The PDK used here is ASAP7 with modified .lib files: the timing, capacitance and power values were changed, while the .lef, .gds and wire RC files are unchanged. All results below are for the modified .lib, and differ from what the original PDK gives.

===== config.mk =====
export PLATFORM = asap7
export DESIGN_NAME = interrupt_acknowledge_sequencer
export DESIGN_NICKNAME = d
export VERILOG_FILES = /design/src/rtl/interrupt_acknowledge_sequencer_pkg.sv /design/src/rtl/interrupt_acknowledge_sequencer_priority_resolver.sv /design/src/rtl/interrupt_acknowledge_sequencer.sv
export SDC_FILE = /design/constraint.sdc
export NUM_CORES = 1
export LEC_CHECK = 0
export BC_NLDM_LIB_FILES = /design/modified/asap7sc7p5t_AO_RVT_FF_nldm_211120.lib /design/modified/asap7sc7p5t_INVBUF_RVT_FF_nldm_220122.lib /design/modified/asap7sc7p5t_OA_RVT_FF_nldm_211120.lib /design/modified/asap7sc7p5t_SIMPLE_RVT_FF_nldm_211120.lib /design/modified/asap7sc7p5t_SEQ_RVT_FF_nldm_220123.lib
export BUFFER_PORTS_ARGS = -buffer_cell BUFx2_ASAP7_75t_R
export CORE_ASPECT_RATIO = 0.7
export CORE_MARGIN = 2
export CORE_UTILIZATION = 60
export CORNER = BC
export DETAILED_ROUTE_END_ITERATION = 16
export PLACE_DENSITY = 0.84
export SKIP_LAST_GASP = 1
export SLEW_MARGIN = 20
export SYNTH_ARGS = -nofsm -noshare
export SYNTH_HDL_FRONTEND = slang
export SYNTH_SLANG_ARGS = --single-unit

===== constraint.sdc =====
# times in ps, capacitances in fF
create_clock -name clock -period 1410 [get_ports clock]
set_input_delay 0 -clock clock [delete_from_list [all_inputs] [get_ports clock]]
set_output_delay 0 -clock clock [all_outputs]
set_load 1 [all_outputs]

===== src/rtl/interrupt_acknowledge_sequencer_pkg.sv =====
// Shared types and helpers for the 8259A interrupt acknowledge sequencer.
// Level priority is relative to priority_rotate (the lowest-priority level).
package interrupt_acknowledge_sequencer_pkg;

  localparam int LEVELS = 8;

  localparam logic [2:0] EOI_NONSPEC  = 3'b001;
  localparam logic [2:0] EOI_SPEC     = 3'b011;
  localparam logic [2:0] ROT_NONSPEC  = 3'b101;
  localparam logic [2:0] ROT_SPEC     = 3'b111;
  localparam logic [2:0] SET_PRIO     = 3'b110;
  localparam logic [2:0] AEOI_ROT_SET = 3'b100;
  localparam logic [2:0] AEOI_ROT_CLR = 3'b000;

  typedef enum logic [1:0] {
    IDLE,
    ACK1,
    WAIT2,
    ACK2
  } state_e;

  function automatic logic [7:0] rotate_right(
    input logic [7:0] v,
    input logic [2:0] n
  );
    logic [15:0] d;
    d = {v, v};
    return d[n +: 8];
  endfunction

  function automatic logic [7:0] rotate_left(
    input logic [7:0] v,
    input logic [2:0] n
  );
    logic [15:0] d;
    logic [3:0]  s;
    d = {v, v};
    s = 4'd8 - {1'b0, n};
    return d[s +: 8];
  endfunction

  function automatic logic [7:0] resolv_priority(
    input logic [7:0] v
  );
    return v & (~v + 8'd1);
  endfunction

  function automatic logic [2:0] onehot_to_level(
    input logic [7:0] v
  );
    logic [2:0] l;
    l = '0;
    for (int i = 0; i < LEVELS; i++)
      if (v[i]) l = 3'(i);
    return l;
  endfunction

  function automatic logic [2:0] level_priority(
    input logic [2:0] lvl,
    input logic [2:0] rot
  );
    return lvl - rot - 3'd1;
  endfunction

endpackage


===== src/rtl/interrupt_acknowledge_sequencer_priority_resolver.sv =====
// Masks a request vector and returns the one-hot winner under the
// current rotation (level rotate_i+1 is highest priority).
import interrupt_acknowledge_sequencer_pkg::*;

module priority_resolver (
  input  logic [7:0] request_i,
  input  logic [7:0] mask_i,
  input  logic [2:0] rotate_i,
  output logic [7:0] grant_o
);

  logic [2:0] shift;

  assign shift   = rotate_i + 3'd1;
  assign grant_o = rotate_left(
    resolv_priority(rotate_right(request_i & ~mask_i, shift)), shift);

endmodule


===== src/rtl/interrupt_acknowledge_sequencer.sv =====
// In-service side of the 8259A: INTA handshake, vector drive,
// EOI/AEOI clearing and priority rotation state.
import interrupt_acknowledge_sequencer_pkg::*;

module interrupt_acknowledge_sequencer #(
  parameter int NUM_LEVELS = 8
) (
  input  logic                  clock,
  input  logic                  reset,
  input  logic                  interrupt_acknowledge_n,
  input  logic [NUM_LEVELS-1:0] interrupt_request_register,
  input  logic [NUM_LEVELS-1:0] interrupt_mask,
  input  logic                  special_mask_mode,
  input  logic                  auto_eoi_config,
  input  logic [4:0]            vector_base,
  input  logic                  ocw2_write,
  input  logic [2:0]            ocw2_command,
  input  logic [2:0]            ocw2_level,
  output logic [NUM_LEVELS-1:0] in_service_register,
  output logic [NUM_LEVELS-1:0] highest_level_in_service,
  output logic [2:0]            priority_rotate,
  output logic                  interrupt_out,
  output logic [NUM_LEVELS-1:0] clear_interrupt_request,
  output logic [7:0]            vector_out,
  output logic                  vector_out_enable
);

  state_e     state_q, state_d;
  logic       inta_q;
  logic [7:0] isr_q, isr_d;
  logic [2:0] rot_q, rot_d;
  logic       rot_aeoi_q, rot_aeoi_d;
  logic [2:0] level_q, level_d;
  logic       spur_q, spur_d;
  logic       int_q, int_d;
  logic [7:0] clr_q, clr_d;

  logic [7:0] cand, hlis, isr_mask;
  logic [7:0] set_m, clr_m;
  logic [2:0] cand_lvl, hlis_lvl;
  logic       fall, rise, eligible;

  assign fall     = inta_q & ~interrupt_acknowledge_n;
  assign rise     = ~inta_q & interrupt_acknowledge_n;
  assign isr_mask = special_mask_mode ? interrupt_mask : 8'h00;

  priority_resolver u_cand (
    .request_i (interrupt_request_register),
    .mask_i    (interrupt_mask),
    .rotate_i  (rot_q),
    .grant_o   (cand)
  );

  priority_resolver u_hlis (
    .request_i (isr_q),
    .mask_i    (isr_mask),
    .rotate_i  (rot_q),
    .grant_o   (hlis)
  );

  assign cand_lvl = onehot_to_level(cand);
  assign hlis_lvl = onehot_to_level(hlis);
  assign eligible = (|cand) && (~|hlis ||
    level_priority(cand_lvl, rot_q) < level_priority(hlis_lvl, rot_q));

  always_comb begin
    state_d    = state_q;
    rot_d      = rot_q;
    rot_aeoi_d = rot_aeoi_q;
    level_d    = level_q;
    spur_d     = spur_q;
    clr_d      = '0;
    set_m      = '0;
    clr_m      = '0;
    int_d      = eligible && (state_q == IDLE);
    unique case (state_q)
      IDLE: if (fall) begin
        state_d = ACK1;
        if (eligible) begin
          set_m   = cand;
          clr_d   = cand;
          level_d = cand_lvl;
          spur_d  = 1'b0;
        end else begin
          level_d = 3'd7;
          spur_d  = 1'b1;
        end
      end
      ACK1:  if (rise) state_d = WAIT2;
      WAIT2: if (fall) state_d = ACK2;
      ACK2: if (rise) begin
        state_d = IDLE;
        if (auto_eoi_config && !spur_q) begin
          clr_m = 8'b1 << level_q;
          if (rot_aeoi_q) rot_d = level_q;
        end
      end
      default: state_d = IDLE;
    endcase
    // OCW2 takes precedence over an AEOI rotation in the same cycle
    if (ocw2_write) begin
      case (ocw2_command)
        EOI_NONSPEC: clr_m = clr_m | hlis;
        EOI_SPEC:    clr_m = clr_m | (8'b1 << ocw2_level);
        ROT_NONSPEC: if (|hlis) begin
          clr_m = clr_m | hlis;
          rot_d = hlis_lvl;
        end
        ROT_SPEC: begin
          clr_m = clr_m | (8'b1 << ocw2_level);
          rot_d = ocw2_level;
        end
        SET_PRIO:     rot_d      = ocw2_level;
        AEOI_ROT_SET: rot_aeoi_d = 1'b1;
        AEOI_ROT_CLR: rot_aeoi_d = 1'b0;
        default: ;
      endcase
    end
    isr_d = (isr_q & ~clr_m) | set_m;
  end

  always_ff @(posedge clock) begin
    if (reset) begin
      state_q    <= IDLE;
      inta_q     <= 1'b1;
      isr_q      <= '0;
      rot_q      <= 3'd7;
      rot_aeoi_q <= 1'b0;
      level_q    <= '0;
      spur_q     <= 1'b0;
      int_q      <= 1'b0;
      clr_q      <= '0;
    end else begin
      state_q    <= state_d;
      inta_q     <= interrupt_acknowledge_n;
      isr_q      <= isr_d;
      rot_q      <= rot_d;
      rot_aeoi_q <= rot_aeoi_d;
      level_q    <= level_d;
      spur_q     <= spur_d;
      int_q      <= int_d;
      clr_q      <= clr_d;
    end
  end

  assign vector_out_enable = ~reset & ~interrupt_acknowledge_n &
    ((state_q == WAIT2 && fall) || state_q == ACK2);
  assign vector_out = vector_out_enable ? {vector_base, level_q} : 8'h00;

  assign in_service_register      = isr_q;
  assign highest_level_in_service = hlis;
  assign priority_rotate          = rot_q;
  assign interrupt_out            = int_q;
  assign clear_interrupt_request  = clr_q;

endmodule


===== asap7_excerpts/config.mk =====
# Some lines of asap7/config.mk
# A value set with ?= is a default, which the design's own settings replace.
export DONT_USE_CELLS          = *x1p*_ASAP7* *xp*_ASAP7*
export DONT_USE_CELLS          += SDF* ICG*
export MIN_ROUTING_LAYER       ?= M2
export MIN_CLK_ROUTING_LAYER   ?= M4
export MAX_ROUTING_LAYER       ?= M7

===== asap7_excerpts/tech.lef =====
# Some lines of asap7/lef/asap7_tech_1x_201209.lef
LAYER M2
  TYPE ROUTING ;
  DIRECTION HORIZONTAL ;
  WIDTH 0.018 ;
  PITCH 0.045 0.036 ;
END M2
LAYER M3
  TYPE ROUTING ;
  DIRECTION VERTICAL ;
  PITCH 0.036 ;
  WIDTH 0.018 ;
END M3
LAYER M4
  TYPE ROUTING ;
  DIRECTION HORIZONTAL ;
  PITCH 0.048 ;
  WIDTH 0.024 ;
END M4
LAYER M5
  TYPE ROUTING ;
  DIRECTION VERTICAL ;
  PITCH 0.048 ;
  WIDTH 0.024 ;
END M5
LAYER M6
  TYPE ROUTING ;
  DIRECTION HORIZONTAL ;
  PITCH 0.064 ;
  WIDTH 0.032 ;
END M6
LAYER M7
  TYPE ROUTING ;
  DIRECTION VERTICAL ;
  PITCH 0.064 ;
  WIDTH 0.032 ;
  TYPE ROUTING ;
  DIRECTION VERTICAL ;
END M7
# Some lines of asap7/lef/asap7sc7p5t_28_R_1x_220121a.lef
SITE asap7sc7p5t
  CLASS CORE ;
  SIZE 0.054 BY 0.270 ;
END asap7sc7p5t

===== asap7_excerpts/setRC.tcl =====
# Some lines of asap7/setRC.tcl
# Resistance in kohm and capacitance in fF, per um of wire. Final timing uses extracted values instead.
set_layer_rc -layer M2 -resistance 4.62311E-02 -capacitance 1.84542E-01
set_layer_rc -layer M3 -resistance 3.63251E-02 -capacitance 1.53955E-01
set_layer_rc -layer M4 -resistance 2.03083E-02 -capacitance 1.89434E-01
set_layer_rc -layer M5 -resistance 1.93005E-02 -capacitance 1.71593E-01
set_layer_rc -layer M6 -resistance 1.18619E-02 -capacitance 1.76146E-01
set_layer_rc -layer M7 -resistance 1.25311E-02 -capacitance 1.47030E-01
set_wire_rc -signal -resistance 3.23151E-02 -capacitance 1.73323E-01
set_wire_rc -clock -resistance 5.13971E-02 -capacitance 1.44549E-01

===== asap7_excerpts/modified/cells.lib =====
/* modified .lib: these are not the original PDK's values */
/* An excerpt, not the whole library; the values are the modified ones that the flow read. Cells:
   for some kinds of gate, the type with the most total area after synthesis of run 1. Some cells of
   the worst setup path after synthesis of run 1 are included. Some of that path's arcs have their
   delay table, with only the index points near the path's slews and loads. Of an arc's conditions,
   only those that set its delay on the path are kept. The other tables are samples, cut to their
   first index points. All files have the units and conditions of the first. Everything else is left
   out. */
/* /design/modified/asap7sc7p5t_AO_RVT_FF_nldm_211120.lib (modified) */
library (asap7sc7p5t_AO_RVT_FF_nldm_211120) {
  delay_model : table_lookup;
  capacitive_load_unit (1,ff);
  leakage_power_unit : "1pW";
  time_unit : "1ps";
  voltage_unit : "1V";
  input_threshold_pct_fall : 50;
  input_threshold_pct_rise : 50;
  nom_voltage : 0.77;
  output_threshold_pct_fall : 50;
  output_threshold_pct_rise : 50;
  slew_lower_threshold_pct_fall : 10;
  slew_lower_threshold_pct_rise : 10;
  slew_upper_threshold_pct_fall : 90;
  slew_upper_threshold_pct_rise : 90;
  lu_table_template (delay_template_7x7_x1) {
    variable_1 : input_net_transition;
    variable_2 : total_output_net_capacitance;
  }
  cell (AO21x1_ASAP7_75t_R) {
    area : 0.08748;
    leakage_power () {
      value : 228.822;
    }
    pin (Y) {
      direction : output;
      function : "(A1 * A2) + (B)";
    }
    pin (A1) {
      direction : input;
      capacitance : 0.607608;
    }
    pin (A2) {
      direction : input;
      capacitance : 0.62149;
    }
    pin (B) {
      direction : input;
      capacitance : 0.621774;
    }
  }
  cell (AO221x1_ASAP7_75t_R) {
    area : 0.1458;
    pin (Y) {
      direction : output;
      function : "(A1 * A2) + (B1 * B2) + (C)";
      timing () {
        related_pin : "A2";
        timing_sense : positive_unate;
        timing_type : combinational;
        when : "(A1 * B1 * !B2 * !C)";
        cell_fall (delay_template_7x7_x1) {
          index_1 ("10, 20, 40");
          index_2 ("2.88, 5.76");
          values ( \
            "35.9237, 45.1033", \
            "38.16, 47.3396", \
            "41.8124, 51.0444" \
          );
        }
      }
    }
    pin (A1) {
      direction : input;
      capacitance : 0.51391;
    }
    pin (A2) {
      direction : input;
      capacitance : 0.480408;
    }
    pin (B1) {
      direction : input;
      capacitance : 0.559026;
    }
    pin (B2) {
      direction : input;
      capacitance : 0.526834;
    }
    pin (C) {
      direction : input;
      capacitance : 0.523724;
    }
  }
}
/* /design/modified/asap7sc7p5t_INVBUF_RVT_FF_nldm_220122.lib (modified) */
library (asap7sc7p5t_INVBUF_RVT_FF_nldm_211120) {
  lu_table_template (delay_template_7x7_x1) {
    variable_1 : input_net_transition;
    variable_2 : total_output_net_capacitance;
  }
  cell (BUFx2_ASAP7_75t_R) {
    area : 0.0729;
    leakage_power () {
      value : 111.333;
    }
    pin (Y) {
      direction : output;
      function : "A";
    }
    pin (A) {
      direction : input;
      capacitance : 0.588583;
    }
  }
  cell (BUFx3_ASAP7_75t_R) {
    area : 0.08748;
    pin (Y) {
      direction : output;
      function : "A";
      timing () {
        related_pin : "A";
        timing_sense : positive_unate;
        timing_type : combinational;
        cell_fall (delay_template_7x7_x1) {
          index_1 ("5, 10, 20");
          index_2 ("5.76, 11.52, 23.04");
          values ( \
            "15.512, 20.0218, 28.5534", \
            "17.0238, 21.5354, 30.0799", \
            "19.9242, 24.4479, 32.9855" \
          );
        }
      }
    }
    pin (A) {
      direction : input;
      capacitance : 0.707383;
    }
  }
  cell (INVx1_ASAP7_75t_R) {
    area : 0.04374;
    leakage_power () {
      value : 76.3219;
    }
    pin (Y) {
      direction : output;
      function : "!A";
      timing () {
        related_pin : "A";
        timing_sense : negative_unate;
        timing_type : combinational;
        cell_rise (delay_template_7x7_x1) {
          index_1 ("40, 80");
          index_2 ("0.72, 1.44, 2.88, 5.76");
          values ( \
            "14.5941, 19.3866, 27.0153, 38.5668", \
            "19.6156, 26.1957, 36.3649, 51.9162" \
          );
        }
      }
    }
    pin (A) {
      direction : input;
      capacitance : 0.574321;
    }
  }
}
/* /design/modified/asap7sc7p5t_OA_RVT_FF_nldm_211120.lib (modified) */
library (asap7sc7p5t_OA_RVT_FF_nldm_211120) {
  lu_table_template (delay_template_7x7_x1) {
    variable_1 : input_net_transition;
    variable_2 : total_output_net_capacitance;
  }
  cell (OA21x2_ASAP7_75t_R) {
    area : 0.10206;
    leakage_power () {
      value : 305.454;
    }
    pin (Y) {
      direction : output;
      function : "(A1 * B) + (A2 * B)";
      timing () {
        related_pin : "B";
        timing_sense : positive_unate;
        timing_type : combinational;
        when : "(A1 * !A2)";
        cell_rise (delay_template_7x7_x1) {
          index_1 ("5, 10, 20");
          index_2 ("1.44, 2.88, 5.76");
          values ( \
            "19.7891, 22.9012, 28.2432", \
            "20.9092, 24.0194, 29.3617", \
            "23.0966, 26.2023, 31.549" \
          );
        }
      }
    }
    pin (A1) {
      direction : input;
      capacitance : 0.60599;
    }
    pin (A2) {
      direction : input;
      capacitance : 0.63552;
    }
    pin (B) {
      direction : input;
      capacitance : 0.623595;
    }
  }
}
/* /design/modified/asap7sc7p5t_SIMPLE_RVT_FF_nldm_211120.lib (modified) */
library (asap7sc7p5t_SIMPLE_RVT_FF_nldm_250407) {
  lu_table_template (delay_template_7x7) {
    variable_1 : input_net_transition;
    variable_2 : total_output_net_capacitance;
  }
  power_lut_template (power_template_7x7) {
    variable_1 : input_transition_time;
    variable_2 : total_output_net_capacitance;
  }
  cell (AND2x2_ASAP7_75t_R) {
    area : 0.08748;
    cell_leakage_power : 137.084;
    leakage_power () {
      value : 137.084;
    }
    pin (Y) {
      direction : output;
      function : "(A * B)";
      internal_power () {
        related_pin : "B";
        rise_power (power_template_7x7) {
          index_1 ("5, 10, 20");
          index_2 ("1.44, 2.88, 5.76");
          values ( \
            "0.32916, 0.340152, 0.350732", \
            "0.324183, 0.333791, 0.345441", \
            "0.317919, 0.323862, 0.336341" \
          );
        }
      }
    }
    pin (A) {
      direction : input;
      capacitance : 0.531595;
    }
    pin (B) {
      direction : input;
      capacitance : 0.54239;
    }
  }
  cell (AND2x4_ASAP7_75t_R) {
    area : 0.1458;
    pin (Y) {
      direction : output;
      function : "(A * B)";
      timing () {
        related_pin : "B";
        timing_sense : positive_unate;
        timing_type : combinational;
        cell_fall (delay_template_7x7) {
          index_1 ("5, 10");
          index_2 ("2.88, 5.76, 11.52");
          values ( \
            "15.0189, 17.5063, 21.7599", \
            "16.8662, 19.3495, 23.6102" \
          );
        }
      }
    }
    pin (A) {
      direction : input;
      capacitance : 1.06059;
    }
    pin (B) {
      direction : input;
      capacitance : 1.02206;
    }
  }
  cell (FAx1_ASAP7_75t_R) {
    area : 0.20412;
    cell_leakage_power : 228.325;
    leakage_power () {
      value : 228.325;
    }
    pin (CON) {
      direction : output;
      function : "(!A * !B) + (!A * !CI) + (!B * !CI)";
    }
    pin (SN) {
      direction : output;
      function : "(A * B * !CI) + (A * !B * CI) + (!A * B * CI) + (!A * !B * !CI)";
    }
    pin (A) {
      direction : input;
      capacitance : 1.79809;
    }
    pin (B) {
      direction : input;
      capacitance : 1.97294;
    }
    pin (CI) {
      direction : input;
      capacitance : 1.45314;
    }
  }
  cell (MAJx2_ASAP7_75t_R) {
    area : 0.13122;
    pin (Y) {
      direction : output;
      function : "(A * B) + (A * C) + (B * C)";
      timing () {
        related_pin : "B";
        timing_sense : positive_unate;
        timing_type : combinational;
        when : "(!A * C)";
        cell_rise (delay_template_7x7) {
          index_1 ("5, 10, 20, 40");
          index_2 ("1.44, 2.88, 5.76");
          values ( \
            "23.7555, 27.0974, 32.8151", \
            "25.5029, 28.8389, 34.5556", \
            "29.1597, 32.4727, 38.1845", \
            "34.7376, 38.131, 43.9251" \
          );
        }
      }
    }
    pin (A) {
      direction : input;
      capacitance : 0.580878;
    }
    pin (B) {
      direction : input;
      capacitance : 1.10062;
    }
    pin (C) {
      direction : input;
      capacitance : 0.947813;
    }
  }
  cell (NAND2x1_ASAP7_75t_R) {
    area : 0.08748;
    cell_leakage_power : 195.701;
    leakage_power () {
      value : 195.701;
    }
    pin (Y) {
      direction : output;
      function : "(!A) + (!B)";
      timing () {
        related_pin : "B";
        timing_sense : negative_unate;
        timing_type : combinational;
        cell_rise (delay_template_7x7) {
          index_1 ("20, 40, 80");
          index_2 ("1.44, 2.88, 5.76");
          values ( \
            "17.4624, 23.4801, 34.025", \
            "23.1064, 31.0065, 43.3656", \
            "31.3741, 41.7305, 58.0905" \
          );
        }
      }
      internal_power () {
        related_pin : "B";
        rise_power (power_template_7x7) {
          index_1 ("5, 10, 20");
          index_2 ("0.72, 1.44, 2.88");
          values ( \
            "0.165755, 0.181224, 0.195377", \
            "0.151178, 0.164599, 0.180209", \
            "0.146025, 0.154054, 0.164825" \
          );
        }
      }
    }
    pin (A) {
      direction : input;
      capacitance : 0.971082;
    }
    pin (B) {
      direction : input;
      capacitance : 0.972495;
    }
  }
  cell (NOR3x1_ASAP7_75t_R) {
    area : 0.16038;
    cell_leakage_power : 97.4583;
    leakage_power () {
      value : 97.4583;
    }
    pin (Y) {
      direction : output;
      function : "(!A * !B * !C)";
      timing () {
        related_pin : "A";
        timing_sense : negative_unate;
        timing_type : combinational;
        cell_rise (delay_template_7x7) {
          index_1 ("5, 10, 20");
          index_2 ("0.72, 1.44");
          values ( \
            "8.84129, 11.5615", \
            "10.6369, 13.3936", \
            "12.9056, 16.5344" \
          );
        }
      }
    }
    pin (A) {
      direction : input;
      capacitance : 1.27735;
    }
    pin (B) {
      direction : input;
      capacitance : 1.24288;
    }
    pin (C) {
      direction : input;
      capacitance : 1.20791;
    }
  }
  cell (OR3x1_ASAP7_75t_R) {
    area : 0.08748;
    cell_leakage_power : 115.763;
    leakage_power () {
      value : 115.763;
    }
    pin (Y) {
      direction : output;
      function : "(A) + (B) + (C)";
    }
    pin (A) {
      direction : input;
      capacitance : 0.640621;
    }
    pin (B) {
      direction : input;
      capacitance : 0.600923;
    }
    pin (C) {
      direction : input;
      capacitance : 0.633343;
    }
  }
  cell (OR5x1_ASAP7_75t_R) {
    area : 0.11664;
    pin (Y) {
      direction : output;
      function : "(A) + (B) + (C) + (D) + (E)";
      timing () {
        related_pin : "A";
        timing_sense : positive_unate;
        timing_type : combinational;
        cell_fall (delay_template_7x7) {
          index_1 ("10, 20, 40");
          index_2 ("0.72, 1.44");
          values ( \
            "37.1811, 41.7629", \
            "40.7951, 45.3758", \
            "47.988, 52.6512" \
          );
        }
      }
    }
    pin (A) {
      direction : input;
      capacitance : 0.555993;
    }
    pin (B) {
      direction : input;
      capacitance : 0.512028;
    }
    pin (C) {
      direction : input;
      capacitance : 0.510065;
    }
    pin (D) {
      direction : input;
      capacitance : 0.510462;
    }
    pin (E) {
      direction : input;
      capacitance : 0.550416;
    }
  }
  cell (XNOR2x2_ASAP7_75t_R) {
    area : 0.16038;
    cell_leakage_power : 220.742;
    leakage_power () {
      value : 220.742;
    }
    pin (Y) {
      direction : output;
      function : "(A * B) + (!A * !B)";
      timing () {
        related_pin : "A";
        timing_sense : non_unate;
        timing_type : combinational;
        cell_rise (delay_template_7x7) {
          index_1 ("5, 10");
          index_2 ("1.44, 2.88");
          values ( \
            "27.9927, 31.0536", \
            "29.5524, 32.6207" \
          );
        }
      }
    }
    pin (A) {
      direction : input;
      capacitance : 1.02813;
    }
    pin (B) {
      direction : input;
      capacitance : 0.963623;
    }
  }
}
/* /design/modified/asap7sc7p5t_SEQ_RVT_FF_nldm_220123.lib (modified) */
library (asap7sc7p5t_SEQ_RVT_FF_nldm_220123) {
  lu_table_template (delay_template_7x7) {
    variable_1 : input_net_transition;
    variable_2 : total_output_net_capacitance;
  }
  power_lut_template (passive_power_template_7x1) {
    variable_1 : input_transition_time;
  }
  cell (DFFHQNx1_ASAP7_75t_R) {
    area : 0.2916;
    leakage_power () {
      value : 232.075;
    }
    pin (QN) {
      direction : output;
      function : "IQN";
      timing () {
        related_pin : "CLK";
        timing_sense : non_unate;
        timing_type : rising_edge;
        cell_fall (delay_template_7x7) {
          index_1 ("5, 10");
          index_2 ("1.44, 2.88, 5.76");
          values ( \
            "35.4311, 41.1498, 49.9212", \
            "36.9439, 42.664, 51.4345" \
          );
        }
      }
    }
    pin (CLK) {
      direction : input;
      capacitance : 0.422828;
      internal_power () {
        when : "(!D * !QN)";
        fall_power (passive_power_template_7x1) {
          index_1 ("5, 10, 20");
          values ( \
            "0.525555, 0.521313, 0.517537" \
          );
        }
      }
    }
    pin (D) {
      direction : input;
      capacitance : 0.503293;
    }
    ff (IQN,IQNN) {
      clocked_on : "CLK";
      next_state : "!D";
    }
  }
}

The following results are with the modified .lib, not the original.
======== Yosys cells after proc, flatten, opt, wreduce, memory -nomap -nowiden ========
Cells that the tools add are included.
storage, ports and cells
  bits of input ports ..................... 33
  output and inout port bits .............. 37
  word-level logic and storage cells ...... 115
  register bits ........................... 28
operators by class
  bitwise operators ....................... 20
  $lt $le $gt $ge ......................... 1
  reductions and logical operators ........ 18
  eq/ne operators ......................... 13
  shifts and indexed selects .............. 6
  mux-type cells .......................... 40
  add/sub/neg operators ................... 8
operator list
  kind                                              number
  two-way mux 8 bit                                 10
  two-way mux 3 bit                                 19
  bitwise AND 8 bit                                 5
  NOT 8 bit                                         5
  variable part select 16 x 4 -> 8 bit              2
  variable part select 16 x 5 -> 8 bit              2
  bitwise OR 8 bit                                  3
  one-hot mux 8 bit (3 select lines)                1
  adder 8 x 1 -> 8 bit, second input constant       2
  OR reduction 8 bit                                2
  << shifter 1 x 3 -> 8 bit, first input constant   2
  == test 3 bit, second input constant              4
  two-way mux 2 bit                                 4
  inequality test 2 bit, second input constant      4
  one-hot mux 2 bit (4 select lines)                1
  one-hot mux 3 bit (2 select lines)                1
  subtractor 3 x 1 -> 3 bit, second input constant  2
  subtractor 3 bit                                  2
  bitwise AND 1 bit                                 4
  == test 2 bit, second input constant              2
  logical AND 1 bit                                 4
  AND reduction 2 bit                               2
  AND reduction 4 bit                               1
  OR reduction 2 bit                                2
  14 further kinds                                  20

======== Logic depth before layout (Yosys ltp) ========
Gate-level depths: netlist of run 1.
  word-level depth ........................ 24
  gate-level depth with buffers ........... 22
  mapped depth without buffers ............ 17

======== Modules after synthesis ========
A second synthesis of run 1 with hierarchy kept.
second synthesis, totals
  cell total of the unflattened synthesis .. 539
  area, all modules ....................... 56.775 sq um
modules (own cells, without submodules)
  module                           instances  cells an instance  area each (sq um)
  interrupt_acknowledge_sequencer  1          233                26.958
  priority_resolver (u_cand)       1          153                15.236
  priority_resolver (u_hlis)       1          153                14.580

======== Least setup slack after synthesis of run 1 ========
No wires, ideal clock.
  path type ............................... flip-flop to flip-flop
  start ................................... register rot_q[1], in the netlist priority_rotate[1]
  end ..................................... register int_q, in the netlist interrupt_out
  stages on the path, launching flop included .. 21
  arrival ................................. 584.8 ps
  library setup time ...................... 14.5 ps
  clock period less this slack ............ 599.3 ps
  data required time ...................... 1395.5 ps
  slack ................................... 810.7 ps
  cells stage by stage .................... DFFHQNx1 > OR3x2 > BUFx6f > AND2x4 > BUFx3 > OR5x1 > AO221x1 > AOI21x1 > AND4x1 > AO21x1 > AOI211x1 > NAND2x1 > FAx1 > INVx1 > OR5x1 > OA21x2 > AND4x1 > MAJx2 > OR2x2 > BUFx6f > AND5x1
between the ends
  word-level cells in the longest chain between the ends .. 19
  elaborated cells on any way between the ends .. 37
  those cells by class .................... 8 x add/sub; 1 x order compare; 4 x shift; 14 x mux; 4 x bitwise; 6 x reduce/logical
RTL lines
  what                                  RTL line                                                 text
  start, declared                       interrupt_acknowledge_sequencer.sv:31                    logic [2:0] rot_q, rot_d;
  start signal, assigned                interrupt_acknowledge_sequencer.sv:137                   rot_q <= rot_d;
  adder 3 x 1 -> 3 bit                  interrupt_acknowledge_sequencer_priority_resolver.sv:14  assign shift = rotate_i + 3'd1;
  variable part select 16 x 4 -> 8 bit  interrupt_acknowledge_sequencer_pkg.sv:28                return d[n +: 8];
  NOT 8 bit                             interrupt_acknowledge_sequencer_pkg.sv:45                return v & (~v + 8'd1);
  adder 8 x 1 -> 8 bit                  interrupt_acknowledge_sequencer_pkg.sv:45
  bitwise AND 8 bit                     interrupt_acknowledge_sequencer_pkg.sv:45
  variable part select 16 x 5 -> 8 bit  interrupt_acknowledge_sequencer_pkg.sv:39                return d[s +: 8];
  two-way mux 1 bit                     interrupt_acknowledge_sequencer_pkg.sv:54                if (v[i]) l = 3'(i);
  two-way mux 3 bit (6 in series)       interrupt_acknowledge_sequencer_pkg.sv:54
  subtractor 3 bit                      interrupt_acknowledge_sequencer_pkg.sv:62                return lvl - rot - 3'd1;
  subtractor 3 x 1 -> 3 bit             interrupt_acknowledge_sequencer_pkg.sv:62
  less-than comparator 3 bit            interrupt_acknowledge_sequencer.sv:64                    level_priority(cand_lvl, rot_q) < level_priority(hlis_lvl, rot_q));
  logical OR 1 bit                      interrupt_acknowledge_sequencer.sv:63                    assign eligible = (|cand) && (~|hlis ||
  logical AND 1 bit (*)                 interrupt_acknowledge_sequencer.sv:63
  logical AND 1 bit (*)                 interrupt_acknowledge_sequencer.sv:75                    int_d = eligible && (state_q == IDLE);
  end signal, assigned                  interrupt_acknowledge_sequencer.sv:141                   int_q <= int_d;
  end, declared                         interrupt_acknowledge_sequencer.sv:35                    logic int_q, int_d;
Every way passes the cells marked *; elsewhere a longest branch is shown, timed or not.
A chain may end at the register's enable or synchronous reset.

======== Worst setup path in the final report of run 1 ========
  start ................................... register rot_q[2], in the netlist priority_rotate[2]
  end ..................................... register isr_q[3], in the netlist in_service_register[3]
between the ends
  word-level cells in the longest chain between the ends .. 22
  elaborated cells on any way between the ends .. 46
  those cells by class .................... 8 x add/sub; 1 x order compare; 4 x shift; 20 x mux; 8 x bitwise; 5 x reduce/logical
RTL lines
  what                                  RTL line                                                 text
  adder 3 x 1 -> 3 bit                  interrupt_acknowledge_sequencer_priority_resolver.sv:14
  variable part select 16 x 4 -> 8 bit  interrupt_acknowledge_sequencer_pkg.sv:28
  NOT 8 bit                             interrupt_acknowledge_sequencer_pkg.sv:45
  adder 8 x 1 -> 8 bit                  interrupt_acknowledge_sequencer_pkg.sv:45
  bitwise AND 8 bit                     interrupt_acknowledge_sequencer_pkg.sv:45
  variable part select 16 x 5 -> 8 bit  interrupt_acknowledge_sequencer_pkg.sv:39
  two-way mux 1 bit                     interrupt_acknowledge_sequencer_pkg.sv:54
  two-way mux 3 bit (6 in series)       interrupt_acknowledge_sequencer_pkg.sv:54
  subtractor 3 bit                      interrupt_acknowledge_sequencer_pkg.sv:62
  subtractor 3 x 1 -> 3 bit             interrupt_acknowledge_sequencer_pkg.sv:62
  less-than comparator 3 bit            interrupt_acknowledge_sequencer.sv:64
  logical OR 1 bit                      interrupt_acknowledge_sequencer.sv:63
  logical AND 1 bit                     interrupt_acknowledge_sequencer.sv:63
  two-way mux 8 bit                     interrupt_acknowledge_sequencer.sv:79                    if (eligible) begin
  two-way mux 8 bit                     interrupt_acknowledge_sequencer.sv:77                    IDLE: if (fall) begin
  two-way mux 8 bit                     n/a
  bitwise OR 8 bit (*)                  interrupt_acknowledge_sequencer.sv:119                   isr_d = (isr_q & ~clr_m) | set_m;
  end signal, assigned                  interrupt_acknowledge_sequencer.sv:136                   isr_q <= isr_d;
  end, declared                         interrupt_acknowledge_sequencer.sv:30                    logic [7:0] isr_q, isr_d;
Marked as above.

======== Use of the excerpt's cells after synthesis of run 1 ========
cells by type
  library cell                   number  total area (sq um)
  DFFHQNx1                       28      8.165
  NAND2x1                        49      4.287
  AND2x2                         45      3.937
  OA21x2                         34      3.470
  AO21x1                         39      3.412
  OR3x1                          35      3.062
  AO221x1                        15      2.187
  BUFx2                          28      2.041
  INVx1                          42      1.837
  NOR3x1                         9       1.443
  OR5x1                          10      1.166
  FAx1                           2       0.408
  MAJx2                          3       0.394
  BUFx3                          4       0.350
  XNOR2x2                        2       0.321
  AND2x4                         1       0.146
  types not in the excerpt (28)  233     27.367
  all cells                      579     63.992

======== Cell delays on the worst setup path before layout of run 1 ========
No wires, ideal clock.
launch
  path type ............................... flip-flop to flip-flop
  clock arrival at the launching flip-flop .. 0.0 ps
arc by arc
  library cell  timing arc  edge in and out  slew at the input (ps)  fanout  load capacitance (fF)  arc delay (ps)  output arrival (ps)
  DFFHQNx1      CLK->QN     rise->fall       0.0                     4       4.04                   43.2            43.2
  OR3x2         B->Y        fall->fall       29.9                    3       3.84                   48.7            91.8
  BUFx6f        A->Y        fall->fall       23.8                    10      6.16                   18.0            109.8
  AND2x4        B->Y        fall->fall       8.6                     7       5.18                   18.3            128.1
  BUFx3         A->Y        fall->fall       11.2                    10      6.94                   18.3            146.5
  OR5x1         A->Y        fall->fall       13.8                    1       0.48                   37.0            183.5
  AO221x1       A2->Y       fall->fall       14.4                    4       3.54                   39.0            222.5
  AOI21x1       A1->Y       fall->rise       27.8                    5       4.32                   26.6            249.1
  AND4x1        B->Y        rise->rise       39.8                    3       2.91                   38.4            287.5
  AO21x1        B->Y        rise->rise       26.6                    3       2.08                   23.3            310.8
  AOI211x1      A2->Y       rise->fall       20.0                    2       1.54                   24.1            334.9
  NAND2x1       B->Y        fall->rise       32.7                    2       2.61                   26.9            361.8
  FAx1          B->CON      rise->fall       32.4                    4       2.87                   37.6            399.4
  INVx1         A->Y        fall->rise       50.6                    2       1.53                   21.7            421.1
  OR5x1         A->Y        rise->rise       26.4                    1       0.62                   24.8            445.9
  OA21x2        B->Y        rise->rise       11.1                    1       0.58                   19.3            465.2
  AND4x1        B->Y        rise->rise       7.7                     1       1.09                   25.0            490.2
  MAJx2         B->Y        rise->rise       14.3                    2       1.12                   26.3            516.6
  OR2x2         B->Y        rise->rise       10.7                    1       1.36                   21.7            538.3
  BUFx6f        A->Y        rise->rise       11.5                    9       6.06                   14.1            552.4
  AND5x1        D->Y        rise->rise       8.9                     1       0.50                   32.5            584.8
end of the path
  arrival ................................. 584.8 ps
  data required time ...................... 1395.5 ps
  slack ................................... 810.7 ps

The following results are with the modified .lib, not the original.
==> results_dict.tcl, run 1 <==
set metrics [dict create \
    status "finished, final reports clean" \
    cpMaxStageDelayCell "DFFHQNx1" \
    synth.top_cell.area_share_pct 12.8 \
    setup.worst_path.start "priority_rotate[2]" \
    cts_tree "done" \
    synth_area_leaders "DFFHQNx1 (13%), NAND2x1 (6.7%), AND2x2 (6.2%)" \
    grt_max_degree 55 \
    cts_resized 0 \
    finalNetCount 663 \
    post-route-util_pct 67.3 \
    start_util_pct 62.4 \
    async_flop_share_pct 0 \
    grt_pass1_vias 5440 \
    cpPeakStageDelay_ps 113 \
    period_minus_slack_ps 829 \
    final_common_cell "BUFx2" \
    die_w_um 16.3 \
    rows 31 \
    setup-tns-final_ps 0 \
    p_leak_nw 93.6 \
    ys_ff_latch 28 \
    fin_skew_ps 2.75 \
    ys_types 44 \
    cp_max_fo 32 \
    drv_cap 0 \
    die_area_um2 207 \
    drtAntennaViolNets 0 \
    reg2reg_from "priority_rotate[2]" \
    ff2ff_setup_slack_ps 581 \
    syn_area_um2 64.0 \
    syn-instance-count 579 \
    syn_avg_cell_area_um2 0.111 \
    drt_iter0_drc 260 \
    synth_top_cell_by_area "DFFHQNx1" \
    crit_chain "OAI21x1 > NAND2x2 > NOR3x1 > OR3x1 > OA211x2 > AO32x1 > AO21x1 > OR5x1 > AND2x2 > FAx1 > INVx1 > OR5x1 > OA21x2 > AND4x1 > MAJx2 > OR2x2 > AO32x1" \
    timing.final.crit_share_pct 58.8 \
    io_pins 70 \
    die_h_um 12.6 \
    slew_headroom_pct 34.2 \
    dr_total_vias 6325 \
    final_cell_mix "BUFx2 (79), NAND2x1 (49), AND2x2 (45)" \
    setup_violations 0 \
    drv_slew 0 \
    hold_path_startpoint "reset" \
    place_hpwl_um 1440 \
    insertion_delay_ps 39 \
    numCtsBuffers 3 \
    gp_congestion 0.584 \
    end_kind "register" \
    fmax_mhz 1210 \
    rsz0062_at_grt "false" \
    core-area_um2 103 \
    totalWireLength_um 1800 \
    arrival_ps 869 \
    h-tree-depth 1 \
    cp-start-kind "register" \
    grt_usage_pct 10.1 \
    drc 0 \
    p_per_area_nw_per_um2 2380 \
    r2r-end "in_service_register[3]" \
    io_buffers 69 \
    r2r.worst_path.cells 17 \
    hold_violations 0 \
    worstMarginPinSlew_ps 211 \
    clk_pin_slew_ps 20 \
    wire_per_inst_um 2.61 \
    hp-class "in2reg" \
    yosysWarningCount 1 \
    synthesis.nets 614 \
    worstPathRequired_ps 1450 \
    hold_end "priority_rotate[2]" \
    grt_first_pass_wirelength_um 2790 \
    clock-root-buffer "BUFx4" \
    path_class "reg2reg" \
    numClockSinks 28 \
    syn_to_final_growth_pct 7.91 \
    ir_drop_uv 673 \
    ys.flop_type "DFFHQNx1" \
    n_antenna_cell 0 \
    cts_buffer_depth 2 \
    viasPerCell 9.18 \
    drive_above_1_share_pct 35.7 \
    ys_seq_area_share_pct 12.8 \
    first_pass_iters 4 \
    grt-ovfl-total 0 \
    whs_path_depth 3 \
]
-- metal layers --
metal,wire [µm],vias to the layer above,global-route usage (%),share of wire (%)
M5,46,2,1.41,2.6
M3,794,745,18.7,44
M4,397,69,4.40,22
M7,0,-,0,0
M2,559,3209,24.7,31
M1,-,2300,-,-
M6,0,0,0,0
-- metrics by stage --
step / cell area, µm² / setup slack [ps] / hold slack [ps] / power, W / std cells
after floorplan: 64.0 / 811 / 9.12 / 0.000135 / 579
after global placement: 67.9 / 618 / 25.2 / 0.000147 / 675
after detailed placement: 67.9 / 597 / 25.7 / 0.000149 / 675
after CTS: 69.1 / 603 / 1.13 / 0.000162 / 689
after global routing: 69.1 / 567 / 1.95 / 0.000170 / 689
final: 69.1 / 581 / 1.54 / 0.000164 / 689
-- cell type report --
cell class                      count  area (µm²)
Clock buffer                        3       0.306
Timing Repair Buffer               80        5.85
Clock inverter                      1      0.0729
Sequential cell                    28        8.16
Tap cell                           62        1.81
Inverter                           43        1.90
Multi-Input combinational cell    472        51.0
Fill cell                         580        33.5
-- logic make-up (layout without fill, tap and decap cells) --
family | Yosys count | count (layout) | share of synthesized area (%)
AND/OR/NAND/NOR | 258 | 258 | 38.5
flip-flops | 28 | 28 | 12.8
adder cells (fa/ha/maj) | 5 | 5 | 1.25
buffers and inverters | 79 | 127 | 7.61
AO/OA/AOI/OAI | 204 | 204 | 38.6
XOR/XNOR | 5 | 5 | 1.28
-- worst max-delay path: cells and delay by family (launching register included) --
kind | cells | cell delay [ps]
AND/OR/NAND/NOR | 8 | 367
AO/OA/AOI/OAI | 6 | 241
buffers and inverters | 1 | 23
adder cells (fa/ha/maj) | 2 | 67
flip-flops | 1 | 113
-- flip-flops by register name, indices dropped and copies added (netlist names) --
name / count
clear_interrupt_request: 8
in_service_register: 8
inta_q: 1
interrupt_out: 1
level_q: 3
priority_rotate: 3
rot_aeoi_q: 1
spur_q: 1
state_q: 2
-- power breakdown --
part,switching [W],total [W],internal (W)
logic,0.0000796,0.000121,0.0000413
clock network,0.00000861,0.0000125,0.00000385
registers,0.00000536,0.0000307,0.0000254
-- Yosys cell counts, types with 2 or more instances --
master,instances
NAND2x1,49
AND2x2,45
AND3x1,43
INVx1,42
AO21x1,39
OR3x1,35
OA21x2,34
BUFx2,28
DFFHQNx1,28
AOI21x1,24
OA211x2,22
AND4x1,20
OAI21x1,16
AO221x1,15
OR4x1,14
AOI211x1,13
AO32x1,12
NOR2x1,12
OR5x1,10
NOR3x1,9
OR2x2,9
OA33x2,8
AOI221x1,6
NAND3x1,5
AND5x1,4
AO21x2,4
BUFx3,4
BUFx6f,4
AO33x2,3
MAJx2,3
AO211x2,2
AOI22x1,2
FAx1,2
XNOR2x2,2
XOR2x2,2
-- worst max path at each step --
stage                                  end  slack, ps  depth (start not counted)
finish              in_service_register[3]        581                         17
CTS                 in_service_register[3]        603                         17
global route        in_service_register[3]        567                         17
floorplan                    interrupt_out        811                         20
global placement    in_service_register[6]        618                         17
detailed placement  in_service_register[3]        597                         17
-- timing repair --
item	4_1_cts	5_1_grt
hold endpoints to repair	10	0
hold buffers	10	0
setup buffers	0	0
Power figures use the tool's default switching activity.
==> run 2: changes to the inputs <==
clock period = 770 ps   (was 1410 ps; I/O delays follow)
The following results are with the modified .lib, not the original.
==> run 2 against run 1 <==
Worst hold slack got worse by 0.54 ps. Clock power grew 78%. Utilization rose by 0.44 points. Non-clock buffer count rose by 5. Total power rose by 82%. Setup slack got worse by 550 ps. Wire length is 0.22% lower. Fmax increased by 12%. Critical endpoint unchanged.
==> results_dict.tcl, run 2 (synthesis gave the netlist of run 1 again) <==
set metrics [dict create \
    place_hpwl_um 1440 \
    die_h_um 12.6 \
    hp-class "in2reg" \
    period_minus_slack_ps 741 \
    p_leak_nw 94.3 \
    worst-path-stages 18 \
    endpoint "in_service_register[3]" \
    start_util_pct 62.4 \
    instances_no_fill 694 \
    cpMaxStageDelayCell "OR3x2" \
    drtAntennaViolNets 0 \
    grt_max_degree 38 \
    numClockSinks 28 \
    h-tree-depth 1 \
    grt_pass1_vias 5358 \
    cp-start-kind "register" \
    insertion_delay_ps 39 \
    io_pins 70 \
    critPathTopFamily "simple AND/OR/NAND/NOR gates" \
    crit_buf_inv 2 \
    rsz0062_at_grt "false" \
    gp_congestion 0.593 \
    fmax_mhz 1350 \
    cpPeakStageDelay_ps 81 \
    drc 0 \
    hold_violations 0 \
    dr_total_vias 6322 \
    finalNetCount 668 \
    dp_cells 681 \
    worstMarginPinSlew_ps 108 \
    crit_chain "OR3x2 > NAND2x2 > BUFx3 > OR3x1 > AO221x1 > AOI21x1 > AND4x1 > AO21x1 > OR5x1 > AND2x2 > FAx1 > INVx1 > OR5x1 > OA21x2 > AND4x1 > MAJx2 > OR2x2 > AO32x1" \
    drv_slew 0 \
    die_w_um 16.3 \
    drv_cap 0 \
    cts_buffer_depth 2 \
    wire_per_inst_um 2.59 \
    grt_usage_pct 10.0 \
    final_common_cell "BUFx2" \
    timing.final.crit_share_pct 96.3 \
    drive_above_1_share_pct 36.2 \
    core-area_um2 103 \
    rows 31 \
    worstPathRequired_ps 807 \
    arrival_ps 778 \
    clock-root-buffer "BUFx4" \
    viasPerCell 9.11 \
    syn_to_final_growth_pct 8.61 \
    totalWireLength_um 1790 \
    first_pass_iters 4 \
    setup_violations 0 \
    r2r-end "in_service_register[3]" \
    final_cell_mix "BUFx2 (78), NAND2x1 (49), AND2x2 (45)" \
    io_buffers 69 \
    die_area_um2 207 \
    ir_drop_uv 1450 \
    drt_iter0_drc 241 \
    holdWs_ps 1.00 \
    fin_skew_ps 2.80 \
    clk_pin_slew_ps 19 \
    path_class "reg2reg" \
    post-cts-setup-buffers 0 \
    grt_first_pass_wirelength_um 2790 \
    end_kind "register" \
    n_antenna_cell 0 \
    numCtsBuffers 3 \
    cts_tree "done" \
    grt-ovfl-total 0 \
    slew_headroom_pct 66.3 \
    status "finished, final reports clean" \
    p_per_area_nw_per_um2 4290 \
    post-route-util_pct 67.7 \
    setup-tns-final_ps 0 \
    r2r.worst_path.cells 18 \
    reg2reg_from "priority_rotate[0]" \
    cp_max_fo 26 \
    setup.worst_path.start "priority_rotate[0]" \
    ff2ff_setup_slack_ps 29 \
]
==> run 2: cell type report <==
class / count / area, µm²
sequential: 28 / 8.16
inverter: 43 / 1.90
fill: 558 / 33.1
clock inverter: 1 / 0.0729
clock buffer: 3 / 0.306
timing repair buffer: 85 / 6.30
multi-input combinational: 472 / 51.0
tap: 62 / 1.81
==> run 2: timing repair <==
| item | CTS | global route |
|---|---|---|
| hold buffers | 9 | 0 |
| endpoints found under the hold margin | 10 | 0 |
| gates resized for setup | 0 | 0 |
==> run 2: worst min path at each step <==
stage	from	to	slack, ps	cells after the start
2_1_floorplan	ocw2_write	priority_rotate[0]	9	1
3_3_place_gp	reset	spur_q	25	2
3_5_place_dp	reset	spur_q	25	2
4_1_cts	ocw2_command[1]	priority_rotate[2]	0.02	3
5_1_grt	ocw2_command[2]	rot_aeoi_q	1	3
6_report	ocw2_command[2]	rot_aeoi_q	1	3
==> run 2: where the power goes <==
group          internal (W)  total (W)  switching (W)
combinational     0.0000749   0.000221       0.000146
clock            0.00000703  0.0000223      0.0000152
sequential        0.0000465  0.0000547     0.00000817
total              0.000128   0.000298       0.000170
==> run 2: metrics by stage <==
| stage | power, W | worst slack, ps | area (µm²) |
|---|---|---|---|
| detailed placement | 0.000272 | 37.0 | 68.5 |
| global placement | 0.000269 | 61.0 | 68.5 |
| global route | 0.000309 | 14.3 | 69.5 |
| finish | 0.000298 | 28.6 | 69.5 |
| CTS | 0.000294 | 41.5 | 69.5 |
| floorplan | 0.000247 | 171 | 64.0 |
==> run 2: worst min-delay path: stages <==
cell	delay [ps]
BUFx2	10
BUFx2	15
OA211x2	27
==> run 2: routing by layer <==
| metal | up-vias | GRT usage, % | routed length, µm |
|---|---|---|---|
| M7 | - | 0 | 0 |
| M4 | 60 | 3.25 | 355 |
| M3 | 720 | 18.0 | 791 |
| M1 | 2312 | - | - |
| M5 | 0 | 2.25 | 57 |
| M6 | 0 | 0 | 0 |
| M2 | 3230 | 25.4 | 589 |
==> run 3: changes to the inputs <==
CORE_MARGIN = not set   (was 2)
The following results are with the modified .lib, not the original.
==> run 3 against run 2 <==
First-iteration DRC count fell by 19%. Combinational power hardly changed. Largest power group unchanged. Final cell count grew 0.14%. Utilization shrank 0.21 points. Wire length down 3.7%. Sequential share of layout area about the same. Register-to-register slack gained 16 ps. Clock skew decreased by 0.12 ps. Total power rose by 0.46%. Sequential power about the same. Count of clock-buffer cells in the layout stayed put. Critical endpoint unchanged. Via count decreased by 0.51%.
==> results_dict.tcl, run 3 (synthesis gave the netlist of run 1 again) <==
set metrics [dict create \
    totalWireLength_um 1730 \
    drive_above_1_share_pct 36.3 \
    end_kind "register" \
    fin_skew_ps 2.68 \
    die_h_um 10.6 \
    syn_to_final_growth_pct 8.75 \
    arrival_ps 763 \
    io_buffers 69 \
    start_util_pct 62.1 \
    clk_pin_slew_ps 19 \
    dr_total_vias 6290 \
    cpPeakStageDelay_ps 77 \
    drtAntennaViolNets 0 \
    cts_buffer_depth 2 \
    grt_max_degree 36 \
    post-route-util_pct 67.5 \
    viasPerCell 9.05 \
    rsz0062_at_grt "false" \
    gp_congestion 0.617 \
    p_leak_nw 94.4 \
    slew_headroom_pct 67.4 \
    first_pass_iters 4 \
    cp-start-kind "register" \
    grt-ovfl-total 0 \
    place_hpwl_um 1390 \
    setup-tns-final_ps 0 \
    worstPathRequired_ps 808 \
    total_power_w 0.000300 \
    h-tree-depth 1 \
    hp-class "in2reg" \
    ir_drop_uv 1380 \
    numCtsBuffers 3 \
    rows 31 \
    io_pins 70 \
    cp_max_fo 24 \
    insertion_delay_ps 39 \
    p_per_area_nw_per_um2 4300 \
    cpMaxStageDelayCell "DFFHQNx1" \
    drv_slew 0 \
    hold_violations 0 \
    timing.final.crit_share_pct 94.2 \
    finalNetCount 669 \
    status "finished, final reports clean" \
    path_class "reg2reg" \
    die_w_um 14.3 \
    setup_violations 0 \
    final_cell_mix "BUFx2 (78), NAND2x1 (49), AND2x2 (45)" \
    worstMarginPinSlew_ps 104 \
    clock-root-buffer "BUFx4" \
    dpl_cell_area_um2 68.6 \
    critPathMostFrequentCell "OR5x1" \
    grt_pass1_vias 5452 \
    grt_usage_pct 13.5 \
    post-cts-setup-buffers 0 \
    fmax_mhz 1380 \
    die_area_um2 153 \
    drt_iter0_drc 195 \
    period_minus_slack_ps 725 \
    n_antenna_cell 0 \
    wire_per_inst_um 2.49 \
    final_area_um2 69.6 \
    drv_cap 0 \
    numClockSinks 28 \
    grt_first_pass_wirelength_um 2710 \
    final_common_cell "BUFx2" \
    core-area_um2 103 \
    cts_tree "done" \
    drc 0 \
    crit_chain "OR3x2 > NAND2x2 > BUFx3 > OR5x1 > AO221x1 > AOI21x1 > AND4x1 > AO21x1 > OR5x1 > AND2x2 > FAx1 > INVx1 > OR5x1 > OA21x2 > AND4x1 > MAJx2 > OR2x2 > AO32x1" \
]
[run 3: cell types whose count changed in the layout (fill, tap and decap cells not counted)]
cell | previous run | this run
BUFx3 | 7 | 8
[run 3: critical path: cells and delay by family, from the launching register on]
family	cells	cell delay [ps]
flops	1	77
fa+ha+maj	2	68
buf+inv	2	59
compound gates	5	159
simple gates	9	353
[run 3: what timing repair did]
action / 4_1_cts / 5_1_grt
hold buffers: 9 / 0
gates resized for setup: 0 / 0
endpoints found under the hold margin: 10 / 0
endpoints found under the setup margin: 0 / 0
[run 3: per-stage QoR]
step / std cells / worst slack [ps] / hold WS (ps)
2_1_floorplan: 579 / 171 / 9.12
3_3_place_gp: 682 / 74.5 / 25.6
3_5_place_dp: 682 / 53.8 / 26.4
4_1_cts: 695 / 58.4 / 0.268
5_1_grt: 695 / 24.4 / 0.904
6_report: 695 / 44.8 / 0.388
[run 3: per-layer routing]
layer / vias up / global-route usage [%] / wire (µm)
M1: 2314 / - / -
M2: 3174 / 32.5 / 557
M7: - / 0 / 0
M6: 0 / 0 / 0
M4: 71 / 6.28 / 373
M5: 0 / 2.35 / 56
M3: 731 / 24.4 / 740
[run 3: final timing paths]
kind,startpoint,end,slack [ps],cells past startpoint
hold reg to reg,spur_q,spur_q,44,1
hold / removal,reset,priority_rotate[0],0.4,3
setup reg to reg,priority_rotate[1],in_service_register[3],45,18
setup / recovery,priority_rotate[1],in_service_register[3],45,18
[run 3: layout make-up]
class,count,area [µm²]
clock inverters,1,0.0729
multi-input cells,472,51.0
inverters,43,1.90
well taps,62,1.81
clock buffers,3,0.306
fillers,576,33.5
repair buffers,86,6.39
flip-flops and latches,28,8.16
[run 3: report_power, final]
group,internal (W),leakage [nW],total [W],switching [W]
Clock,0.00000704,0.407,0.0000226,0.0000156
Sequential,0.0000465,6.87,0.0000544,0.00000788
Combinational,0.0000750,87.1,0.000223,0.000147
